<file path="config.mk">
export PLATFORM = ihp-sg13g2
export DESIGN_NAME = posit_decode_pipe
export DESIGN_NICKNAME = d
export VERILOG_FILES = /design/src/rtl/ppu_pkg.sv /design/src/rtl/lzc.sv /design/src/rtl/posit_decode_pipe.sv
export SDC_FILE = /design/constraint.sdc
export NUM_CORES = 1
export LEC_CHECK = 0
export ABC_AREA = 1
export BUFFER_PORTS_ARGS = -buffer_cell sg13g2_buf_2
export CAP_MARGIN = 20
export CORE_ASPECT_RATIO = 1.2
export CORE_MARGIN = 25
export CORE_UTILIZATION = 45
export DETAILED_ROUTE_END_ITERATION = 8
export PLACE_DENSITY = 0.66
export SETUP_SLACK_MARGIN = 0.1
export SYNTH_ARGS = -nofsm -noshare
export SYNTH_HDL_FRONTEND = slang
export SYNTH_SLANG_ARGS = --single-unit
</file>
<file path="constraint.sdc">
create_clock -name clk -period 4.9 [get_ports clk]
set_input_delay 0.245 -clock clk [delete_from_list [all_inputs] [get_ports clk]]
set_output_delay 0.245 -clock clk [all_outputs]
set_load 0.01 [all_outputs]
</file>
<file path="src/rtl/ppu_pkg.sv">
// ppu_pkg: posit width helpers (kw/fw/sw/ew), decoded-posit struct, NaR/zero constants of N
package ppu_pkg;
    localparam int PPU_MAX_N  = 32;
    localparam int PPU_MAX_ES = 4;
    function automatic int kw(input int n);
        return $clog2(n) + 1;
    endfunction
    function automatic int fw(input int n, input int es);
        return n - 3 - es;
    endfunction
    function automatic int sw(input int n, input int es);
        return kw(n) + es;
    endfunction
    function automatic int ew(input int es);
        return es > 0 ? es : 1;
    endfunction
    function automatic logic [63:0] nar_val(input int n);
        return 64'd1 << (n - 1);
    endfunction
    function automatic logic [63:0] zero_val(input int n);
        return 64'd0 << n;
    endfunction
    typedef struct packed {
        logic                                          sign;
        logic signed [kw(PPU_MAX_N)-1:0]               k;
        logic [PPU_MAX_ES-1:0]                         exp;
        logic [fw(PPU_MAX_N, 0)-1:0]                   frac;
        logic signed [sw(PPU_MAX_N, PPU_MAX_ES)-1:0]   scale;
        logic                                          is_zero;
        logic                                          is_nar;
    } posit_dec_t;
endpackage

</file>
<file path="src/rtl/lzc.sv">
// lzc: leading-zero counter; in_bits[WIDTH] -> count[CW] (WIDTH when all zero)
module lzc #(
    parameter int WIDTH = 8,
    parameter int CW    = $clog2(WIDTH + 1)
) (
    input  logic [WIDTH-1:0] in_bits,
    output logic [CW-1:0]    count
);
    always_comb begin
        count = CW'(WIDTH);
        for (int i = 0; i < WIDTH; i++)
            if (in_bits[i]) count = CW'(WIDTH - 1 - i);
    end
endmodule

</file>
<file path="src/rtl/posit_decode_pipe.sv">
// posit_decode_pipe: 2-stage posit<N,ES> decoder; in_valid/in_ready/in_posit -> out_valid/out_ready/out_sign/out_k/out_exp/out_frac/out_scale/out_is_zero/out_is_nar; in_tag/out_tag with POSIT_DECODE_TAG_EN
module posit_decode_pipe
    import ppu_pkg::*;
#(
    parameter int N  = 16,
    parameter int ES = 1
`ifdef POSIT_DECODE_TAG_EN
    , parameter int TAG_W = 4
`endif
) (
    input  logic                 clk,
    input  logic                 rst,
    input  logic                 in_valid,
    output logic                 in_ready,
    input  logic [N-1:0]         in_posit,
`ifdef POSIT_DECODE_TAG_EN
    input  logic [TAG_W-1:0]     in_tag,
    output logic [TAG_W-1:0]     out_tag,
`endif
    output logic                 out_valid,
    input  logic                 out_ready,
    output logic                 out_sign,
    output logic [kw(N)-1:0]     out_k,
    output logic [ew(ES)-1:0]    out_exp,
    output logic [fw(N, ES)-1:0] out_frac,
    output logic [sw(N, ES)-1:0] out_scale,
    output logic                 out_is_zero,
    output logic                 out_is_nar
);
    localparam int KW = kw(N);
    localparam int FW = fw(N, ES);
    localparam int SW = sw(N, ES);
    localparam int EW = ew(ES);
    localparam int MW = $clog2(N);
    localparam logic [N-1:0] NAR  = N'(nar_val(N));
    localparam logic [N-1:0] ZERO = N'(zero_val(N));
    logic s2_adv, s1_adv, in_fire, ld2, special;
    logic [N-2:0] body, lzc_in;
    logic [MW-1:0] run, rl;
    logic [N-4:0] rem;
    logic signed [KW-1:0] k;
    logic [EW-1:0] ex;
    logic [SW-1:0] scale;
    logic s1_valid_q, s1_valid_d, s1_sign_q, s1_sign_d, s1_pol_q, s1_pol_d;
    logic s1_zero_q, s1_zero_d, s1_nar_q, s1_nar_d;
    logic [N-2:0] s1_body_q, s1_body_d;
    logic [MW-1:0] s1_m_q, s1_m_d;
    logic out_valid_q, out_valid_d, out_sign_q, out_sign_d;
    logic out_is_zero_q, out_is_zero_d, out_is_nar_q, out_is_nar_d;
    logic [KW-1:0] out_k_q, out_k_d;
    logic [EW-1:0] out_exp_q, out_exp_d;
    logic [FW-1:0] out_frac_q, out_frac_d;
    logic [SW-1:0] out_scale_q, out_scale_d;
`ifdef POSIT_DECODE_TAG_EN
    logic [TAG_W-1:0] s1_tag_q, s1_tag_d, out_tag_q, out_tag_d;
    assign out_tag = out_tag_q;
`endif
    // low bits of -p depend only on low bits of p, so the body is negated at N-1 bits
    assign body   = in_posit[N-1] ? ~in_posit[N-2:0] + 1'b1 : in_posit[N-2:0];
    // invert a ones-run so the counter always measures a zeros-run
    assign lzc_in = body[N-2] ? ~body : body;
    lzc #(.WIDTH(N - 1), .CW(MW)) u_lzc (.in_bits(lzc_in), .count(run));
    always_comb begin
        s2_adv     = !out_valid_q || out_ready;
        s1_adv     = !s1_valid_q || s2_adv;
        in_fire    = in_valid && s1_adv;
        s1_valid_d = s1_adv ? in_valid : s1_valid_q;
        s1_sign_d  = in_fire ? in_posit[N-1] : s1_sign_q;
        s1_body_d  = in_fire ? body : s1_body_q;
        s1_m_d     = in_fire ? run : s1_m_q;
        s1_pol_d   = in_fire ? body[N-2] : s1_pol_q;
        s1_zero_d  = in_fire ? in_posit == ZERO : s1_zero_q;
        s1_nar_d   = in_fire ? in_posit == NAR : s1_nar_q;
`ifdef POSIT_DECODE_TAG_EN
        s1_tag_d   = in_fire ? in_tag : s1_tag_q;
`endif
    end
    always_comb begin
        // a full-length run has no terminating bit
        rl      = (s1_m_q == MW'(N - 1)) ? s1_m_q : s1_m_q + 1'b1;
        // after the regime shift the bottom two bits are always zero; drop them
        rem     = (N - 3)'((s1_body_q << rl) >> 2);
        k       = s1_pol_q ? KW'(s1_m_q) - 1'b1 : -KW'(s1_m_q);
        scale   = (SW'(k) <<< ES) + SW'(ex);
        special = s1_zero_q || s1_nar_q;
        ld2     = s2_adv && s1_valid_q;
        out_valid_d   = s2_adv ? s1_valid_q : out_valid_q;
        out_sign_d    = ld2 ? s1_sign_q : out_sign_q;
        out_is_zero_d = ld2 ? s1_zero_q : out_is_zero_q;
        out_is_nar_d  = ld2 ? s1_nar_q : out_is_nar_q;
        out_k_d       = !ld2 ? out_k_q : special ? '0 : k;
        out_exp_d     = !ld2 ? out_exp_q : special ? '0 : ex;
        out_frac_d    = !ld2 ? out_frac_q : special ? '0 : rem[FW-1:0];
        out_scale_d   = !ld2 ? out_scale_q : special ? '0 : scale;
`ifdef POSIT_DECODE_TAG_EN
        out_tag_d     = ld2 ? s1_tag_q : out_tag_q;
`endif
    end
    if (ES > 0) begin : g_exp
        assign ex = rem[N-4 -: ES];
    end else begin : g_noexp
        assign ex = '0;
    end
    always_ff @(posedge clk) begin
        if (rst) begin
            s1_valid_q    <= 1'b0;
            s1_sign_q     <= 1'b0;
            s1_body_q     <= '0;
            s1_m_q        <= '0;
            s1_pol_q      <= 1'b0;
            s1_zero_q     <= 1'b0;
            s1_nar_q      <= 1'b0;
            out_valid_q   <= 1'b0;
            out_sign_q    <= 1'b0;
            out_is_zero_q <= 1'b0;
            out_is_nar_q  <= 1'b0;
            out_k_q       <= '0;
            out_exp_q     <= '0;
            out_frac_q    <= '0;
            out_scale_q   <= '0;
`ifdef POSIT_DECODE_TAG_EN
            s1_tag_q      <= '0;
            out_tag_q     <= '0;
`endif
        end else begin
            s1_valid_q    <= s1_valid_d;
            s1_sign_q     <= s1_sign_d;
            s1_body_q     <= s1_body_d;
            s1_m_q        <= s1_m_d;
            s1_pol_q      <= s1_pol_d;
            s1_zero_q     <= s1_zero_d;
            s1_nar_q      <= s1_nar_d;
            out_valid_q   <= out_valid_d;
            out_sign_q    <= out_sign_d;
            out_is_zero_q <= out_is_zero_d;
            out_is_nar_q  <= out_is_nar_d;
            out_k_q       <= out_k_d;
            out_exp_q     <= out_exp_d;
            out_frac_q    <= out_frac_d;
            out_scale_q   <= out_scale_d;
`ifdef POSIT_DECODE_TAG_EN
            s1_tag_q      <= s1_tag_d;
            out_tag_q     <= out_tag_d;
`endif
        end
    end
    assign in_ready    = s1_adv;
    assign out_valid   = out_valid_q;
    assign out_sign    = out_sign_q;
    assign out_k       = out_k_q;
    assign out_exp     = out_exp_q;
    assign out_frac    = out_frac_q;
    assign out_scale   = out_scale_q;
    assign out_is_zero = out_is_zero_q;
    assign out_is_nar  = out_is_nar_q;
endmodule

</file>
==> out/qor.yml, run 1 <==
relSlewSlack_pct: 88.9
drv_fanout: 0
die_area_sq_um: 25600
yosysMostFrequentCell: "nand2_1"
worstReg2RegStart: "s1_m_q[0]$_SDFFE_PP0P_"
detail_route.wl_per_cell_microns: 20.1
num_antenna_cells: 0
synth.area.top_cells: "dfrbpq_1 41%, a21oi_1 10%, o21ai_1 9.5%"
grt_pass1_wl_mm: 16.3
setup_viol: 0
antenna_found_initial: 0
r2r_cells: 14
tap_cells: 0
netlist_area_sq_um: 5430
cts.repair.resized: 0
hpwl_mm: 8.56
ys.flop_type: "dfrbpq_1"
htreeDepth: 3
syn_avg_cell_area_sq_um: 13.2
final.setup.tns_ns: 0
critical_path.most_common_cell: "nand2_2"
wl_mm: 10.4
slew_violations: 0
worst_slew_pin_slew_ns: 0.278
start_util_pct: 46.6
yosys.area.top_type: "dfrbpq_1"
grt_pass1_vias: 2763
yosys.area.top_type_share_pct: 40.6
ant_nets: 0
critPathCaptureType: "flip-flop"
cp_slowest_cell: "nand4_1"
critical_path_arrival_ns: 2.35
holdPathStages: 2
postCtsSetupBuffers: 0
synth_cell_types: 28
routed_via_density: 5.42
critical_path_class: "in2reg"
drt_iter0_markers: 141
holdCritPathClass: "in2reg"
peakVddDrop_v: 0.00125
cts_tree: "done"
p_per_area_nw_per_um2: 137
cp_max_fo: 8
post_route_cells_drive_above_1_share_pct: 14.7
core_sq_um: 11600
cts_buffers: 9
timing.fmax_mhz: 449
dieWidth_microns: 150
crit_required_ns: 5.02
cts_sinks: 45
portBuffers: 48
regToRegSetupSlack_ns: 3.09
ios: 49
synth-seq-cells: 45
cts-root-buf: "buf_4"
hp-start: "rst"
vias: 2800
maxCapViolations: 0
reg2reg_to: "out_frac[11]$_SDFFE_PP0P_"
nFillCells: 708
rsz0062_at_grt: "false"
fin_skew_ns: 0.00689
path_clk_slew_ns: 0.05
synth-seq-area-share_pct: 40.6
grt_usage_pct: 5.68
leakage_nw: 350
status: "finished clean"
ys_top_cells_by_count: "61 x nand2_1, 60 x a21oi_1, 57 x o21ai_1"
slowest_delay_ns: 0.21
place.gp.congestion: 0.511
dr.pass1.iters: 4
min_to: "out_frac[0]$_SDFFE_PP0P_"
drcViolationCount: 0
grt_max_degree: 9
finalCritPeriodShare_pct: 45.5
synth_warnings: 1
clk_path_buf_depth: 2
setup_ws_ns: 2.67
area_growth_pct: 16.4
clk_latency_ns: 0.24
die_height_microns: 170
nets: 536
num_rows: 31
path_cells: "buf_2, nor2_2, nand4_1, nor3_2, nand4_1, nor3_2, nand3_1, nand2_2, nand2_2, nand2_2, buf_1, nand3_1, nand3_1, nand2_1, nand2_1, nand2_1, nand2_2, nand2_2, nand2_2, nand2_2, nand2_2, nand2_2, nand2_2, a21oi_2"
period_needed_ns: 2.23
place_ws_ns: 2.44
cts_hold_buf: 0
grt-ovfl-total: 0
start_kind: "input pin"
hold_viol: 0
netlist_instances: 412
-- layer usage --
| metal | GRT usage [%] | wire length (microns) |
|---|---|---|
| Metal5 | 0 | 36 |
| Metal4 | 0 | 115 |
| Metal3 | 8.47 | 4350 |
| Metal2 | 14.9 | 5890 |
-- worst max path at each step --
stage	slack (ns)	endpoint	startpoint
2_1_floorplan	2.98	s1_m_q[0]$_SDFFE_PP0P_	in_posit[0]
3_3_place_gp	2.54	s1_m_q[0]$_SDFFE_PP0P_	in_posit[0]
3_5_place_dp	2.44	s1_m_q[0]$_SDFFE_PP0P_	in_posit[0]
4_1_cts	2.70	s1_m_q[0]$_SDFFE_PP0P_	in_posit[0]
5_1_grt	2.44	s1_m_q[0]$_SDFFE_PP0P_	in_posit[0]
6_report	2.67	s1_m_q[0]$_SDFFE_PP0P_	in_posit[0]
-- final cells by class --
cell class | instances | area (sq um) | share of cell area (%)
Inverter | 44 | 241 | 3.82
Tie cell | 45 | 327 | 5.17
Clock buffer | 9 | 131 | 2.07
Clock inverter | 3 | 16.3 | 0.258
Sequential cell | 45 | 2200 | 34.9
Timing Repair Buffer | 71 | 602 | 9.53
Multi-Input combinational cell | 300 | 2800 | 44.3
-- flip-flops by register name (all words and copies together), names as in the netlist, 4 cells and up --
| signal | flops |
|---|---|
| s1_body_q | 14 |
| out_frac | 12 |
| out_k | 5 |
| s1_m_q | 4 |
-- per-stage QoR --
step	utilization (%)	instances	cell area [sq um]	hold slack [ns]	total power, mW
2_1_floorplan	-	456	5750	0.281	0.667
3_3_place_gp	53.0	505	6170	0.277	0.713
3_5_place_dp	53.0	505	6170	0.283	0.716
4_1_cts	54.3	517	6320	0.168	0.870
5_1_grt	54.3	517	6320	0.158	0.906
6_report	54.3	517	6320	0.181	0.863
-- cell families (layout without fill, tap and decap cells) --
logic type             Yosys count  count (layout)  synth area share (%)
buffers and inverters           66             127                  7.75
other                            1              45                 0.134
AO/OA/AOI/OAI                  128             128                  22.1
flip-flops                      45              45                  40.6
AND/OR/NAND/NOR                145             145                  22.0
XOR/XNOR                        25              25                  6.68
multiplexers                     2               2                 0.668
-- where the power goes --
part / total (mW) / internal (mW) / switching [mW]
Combinational: 0.174 / 0.0666 / 0.107
Sequential: 0.537 / 0.526 / 0.0104
Clock: 0.153 / 0.0693 / 0.0836
Total: 0.863 / 0.662 / 0.201
-- worst max-delay path: cells and delay by family --
family	cells	cell delay, ns
AND/OR/NAND/NOR	21	1.78
buffers and inverters	2	0.28
AO/OA/AOI/OAI	1	0.05
-- layout by cell type, fill, tap and decap left out, drive strengths merged --
cell type	netlist	layout
nor2b	3	3
nand2	74	74
xnor2	21	21
nor3	4	4
inv	44	47
a221oi	3	3
nand4	3	3
buf	22	80
nand3	10	10
xor2	4	4
a21o	3	3
and2	4	4
a21oi	61	61
a22oi	4	4
o21ai	57	57
mux2	2	2
nor2	34	34
tiehi	1	45
dfrbpq	45	45
nand2b	13	13
(Power assumes the default switching activity.)
==> run 2: changes to the inputs <==
--- a/config.mk
+++ b/config.mk
@@ -5,14 +5,14 @@
 export SDC_FILE = /design/constraint.sdc
 export NUM_CORES = 1
 export LEC_CHECK = 0
-export ABC_AREA = 1
+export ABC_AREA = 0
 export BUFFER_PORTS_ARGS = -buffer_cell sg13g2_buf_2
 export CAP_MARGIN = 20
 export CORE_ASPECT_RATIO = 1.2
 export CORE_MARGIN = 25
 export CORE_UTILIZATION = 45
 export DETAILED_ROUTE_END_ITERATION = 8
-export PLACE_DENSITY = 0.66
+export PLACE_DENSITY = 0.67
 export SETUP_SLACK_MARGIN = 0.1
 export SYNTH_ARGS = -nofsm -noshare
 export SYNTH_HDL_FRONTEND = slang
==> constraint.sdc (replaced) <==
create_clock -name clk -period 1.8 [get_ports clk]
set_input_delay 0.09 -clock clk [delete_from_list [all_inputs] [get_ports clk]]
set_output_delay 0.09 -clock clk [all_outputs]
set_load 0.01 [all_outputs]
==> run 2 against run 1 <==
Net effect: setup slack got worse by 2.4 ns; sequential share of layout area down 6.4 points; via count up 40%; non-clock buffer count rose by 28; count of clock-buffer cells in the layout stayed put; wire length increased by 43%; synthesized area up 28%; total power rose to 2.7 times the previous value; critical endpoint is now out_frac[9]$_SDFFE_PP0P_.
==> out/qor.yml, run 2 <==
htreeDepth: 3  # unchanged
p_total_mw: 2.36  # +170%
postCtsSetupBuffers: 0  # unchanged
drv_fanout: 0  # unchanged
tap_cells: 0  # unchanged
clk_latency_ns: 0.24  # about the same
status: "finished clean"
drt_iter0_markers: 321  # +130%
drcViolationCount: 0  # unchanged
die_height_microns: 186  # +9.4%
slowest_delay_ns: 0.28  # +0.07 ns
rsz0062_at_grt: "false"
yosys.area.top_type_share_pct: 31.6  # -9.0 points
ys.flop_type: "dfrbpq_1"
cp_slowest_cell: "dfrbpq_1"
fin_skew_ns: 0.00528  # -0.00160 ns
cts_buffers: 9  # unchanged
yosys.area.top_type: "dfrbpq_1"
grt_pass1_wl_mm: 24.0  # +47%
critical_path.most_common_cell: "mux2_1"
cts_hold_buf: 0  # unchanged
holdPathStages: 3  # +1
die_area_sq_um: 30500  # +19%
synth_cell_types: 37  # +32%
cp_max_fo: 8  # unchanged
nets: 649  # +21%
grt-ovfl-total: 0  # unchanged
holdCritPathClass: "in2reg"
worst-path-stages: 7  # -71%
stdcell_area_sq_um: 7730  # +22%
worst_slew_pin_slew_ns: 0.359  # +0.0806 ns
hold_viol: 0  # unchanged
critical_path_class: "reg2reg"
timing.fmax_mhz: 638
final_common_cell: "nor2_1"
placed_area_sq_um: 7580  # +23%
leakage_nw: 472  # +35%
setup_viol: 0  # unchanged
slew_violations: 0  # unchanged
crit_buf_inv: 0  # -2
r2r_cells: 7  # -7
area_growth_pct: 10.8
cts_tree: "done"
grt_usage_pct: 6.78  # +1.1 points
syn_avg_cell_area_sq_um: 13.2  # -0.18%
place.gp.congestion: 0.529  # +3.5%
synth-seq-area-share_pct: 31.6  # -9.0 points
path_clk_slew_ns: 0.04  # about the same
ys_top_cells_by_count: "70 x nor2_1, 48 x nand2_1, 45 x dfrbpq_1"
start_util_pct: 46.7  # +0.085 points
grt_max_degree: 9  # unchanged
detail_route.wl_per_cell_microns: 23.7  # +18%
clk_path_buf_depth: 2  # unchanged
wl_mm: 14.9  # +43%
grt_pass1_vias: 3870  # +40%
ios: 49  # unchanged
netlist_area_sq_um: 6970  # +28%
synth-seq-cells: 45  # unchanged
hpwl_mm: 12.3  # +43%
num_antenna_cells: 0  # unchanged
critical_path_arrival_ns: 1.68  # -0.67 ns
vias: 3929  # +40%
portBuffers: 48  # unchanged
synth.area.top_cells: "dfrbpq_1 32%, nor2_1 7.3%, o21ai_1 5.7%"
largest_reg_flops: 14  # unchanged
core_sq_um: 14900  # +28%
antenna_found_initial: 0  # unchanged
final.setup.tns_ns: 0  # unchanged
relSlewSlack_pct: 85.7  # -3.2 points
cts-root-buf: "buf_4"
cts.repair.resized: 0  # unchanged
synth_warnings: 1  # unchanged
dieWidth_microns: 164  # +8.9%
crit_required_ns: 1.91  # -3.11 ns
critPathCaptureType: "flip-flop"
yosysMostFrequentCell: "nor2_1"
netlist_instances: 530  # +29%
holdWs_ns: 0.0325  # -0.149 ns
fin_util_pct: 51.8  # -2.5 points
dr.pass1.iters: 5  # +1
p_per_area_nw_per_um2: 305  # +120%
mostFrequentLayoutCells: "70 x nor2_1, 50 x buf_1, 49 x buf_2"
cp_top_family: "compound AO/OA/AOI/OAI gates"
num_rows: 35  # +13%
ant_nets: 0  # unchanged
finalCritPeriodShare_pct: 87.1
maxCapViolations: 0  # unchanged
start_kind: "flip-flop"
path_cells: "nand2_1, a21o_1, mux2_1, mux2_1, and4_1, a221oi_1, a21oi_1"
routed_via_density: 6.24  # +15%
peakVddDrop_v: 0.00332  # +170%
post_route_cells_drive_above_1_share_pct: 10.3  # -4.4 points
regMostFlops: "s1_body_q"
cts_sinks: 45  # unchanged
period_needed_ns: 1.57
## run 2: cell count changes after synthesis, sizes merged, moves of 11 or more
cell    change
a221oi     +11
buf        +33
mux2       +17
nor2       +36
a21oi      -23
inv        -22
o21ai      -13
nor3       +18
nand2      -25
and2       +15
a22oi      +15
## run 2: path summary, 6_finish.rpt
path	from	to	slack, ns
max	s1_m_q[3]$_SDFFE_PP0P_	out_frac[9]$_SDFFE_PP0P_	0.23
min	in_valid	s1_valid_q$_SDFFE_PP0P_	0.03
max reg2reg	s1_m_q[3]$_SDFFE_PP0P_	out_frac[9]$_SDFFE_PP0P_	0.23
min reg2reg	s1_sign_q$_SDFFE_PP0P_	s1_sign_q$_SDFFE_PP0P_	0.31
## run 2: cell families after synthesis
kind of cell / share of synthesized area, %
buffers and inverters: 9.16
XOR/XNOR: 4.79
other: 0.104
AO/OA/AOI/OAI: 17.7
AND/OR/NAND/NOR: 30.0
flip-flops: 31.6
multiplexers: 6.59
## run 2: through the flow
stage	cells	setup slack (ns)
final	630	0.231
after global routing	630	0.138
after CTS	630	0.267
after detailed placement	618	0.157
after global placement	618	0.181
after floorplan	574	0.302
## run 2: layout make-up
type	count	area (sq um)
clock inverter	3	16.3
clock buffer	9	131
tie	45	327
sequential	45	2200
timing repair buffer	99	807
fill	922	7200
multi-input combinational	407	4120
inverter	22	120
## run 2: worst register-to-register path, delay by kind of cell, from the launching register on
| family | cells | stage delay, ns |
|---|---|---|
| AO/OA/AOI/OAI | 3 | 0.47 |
| flip-flops | 1 | 0.28 |
| multiplexers | 2 | 0.34 |
| AND/OR/NAND/NOR | 2 | 0.35 |
## run 2: power by group
part	internal, mW	total [mW]	switching [mW]
Sequential	1.42	1.46	0.0344
Combinational	0.214	0.495	0.281
Clock	0.188	0.406	0.217
## run 2: layer usage
layer | wire [microns] | global-route usage, % | vias up
Metal2 | 7560 | 17.9 | 1757
Metal4 | 1000 | 0.467 | 0
Metal1 | - | - | 2007
Metal3 | 6340 | 9.79 | 165
Metal5 | 0 | 0 | -
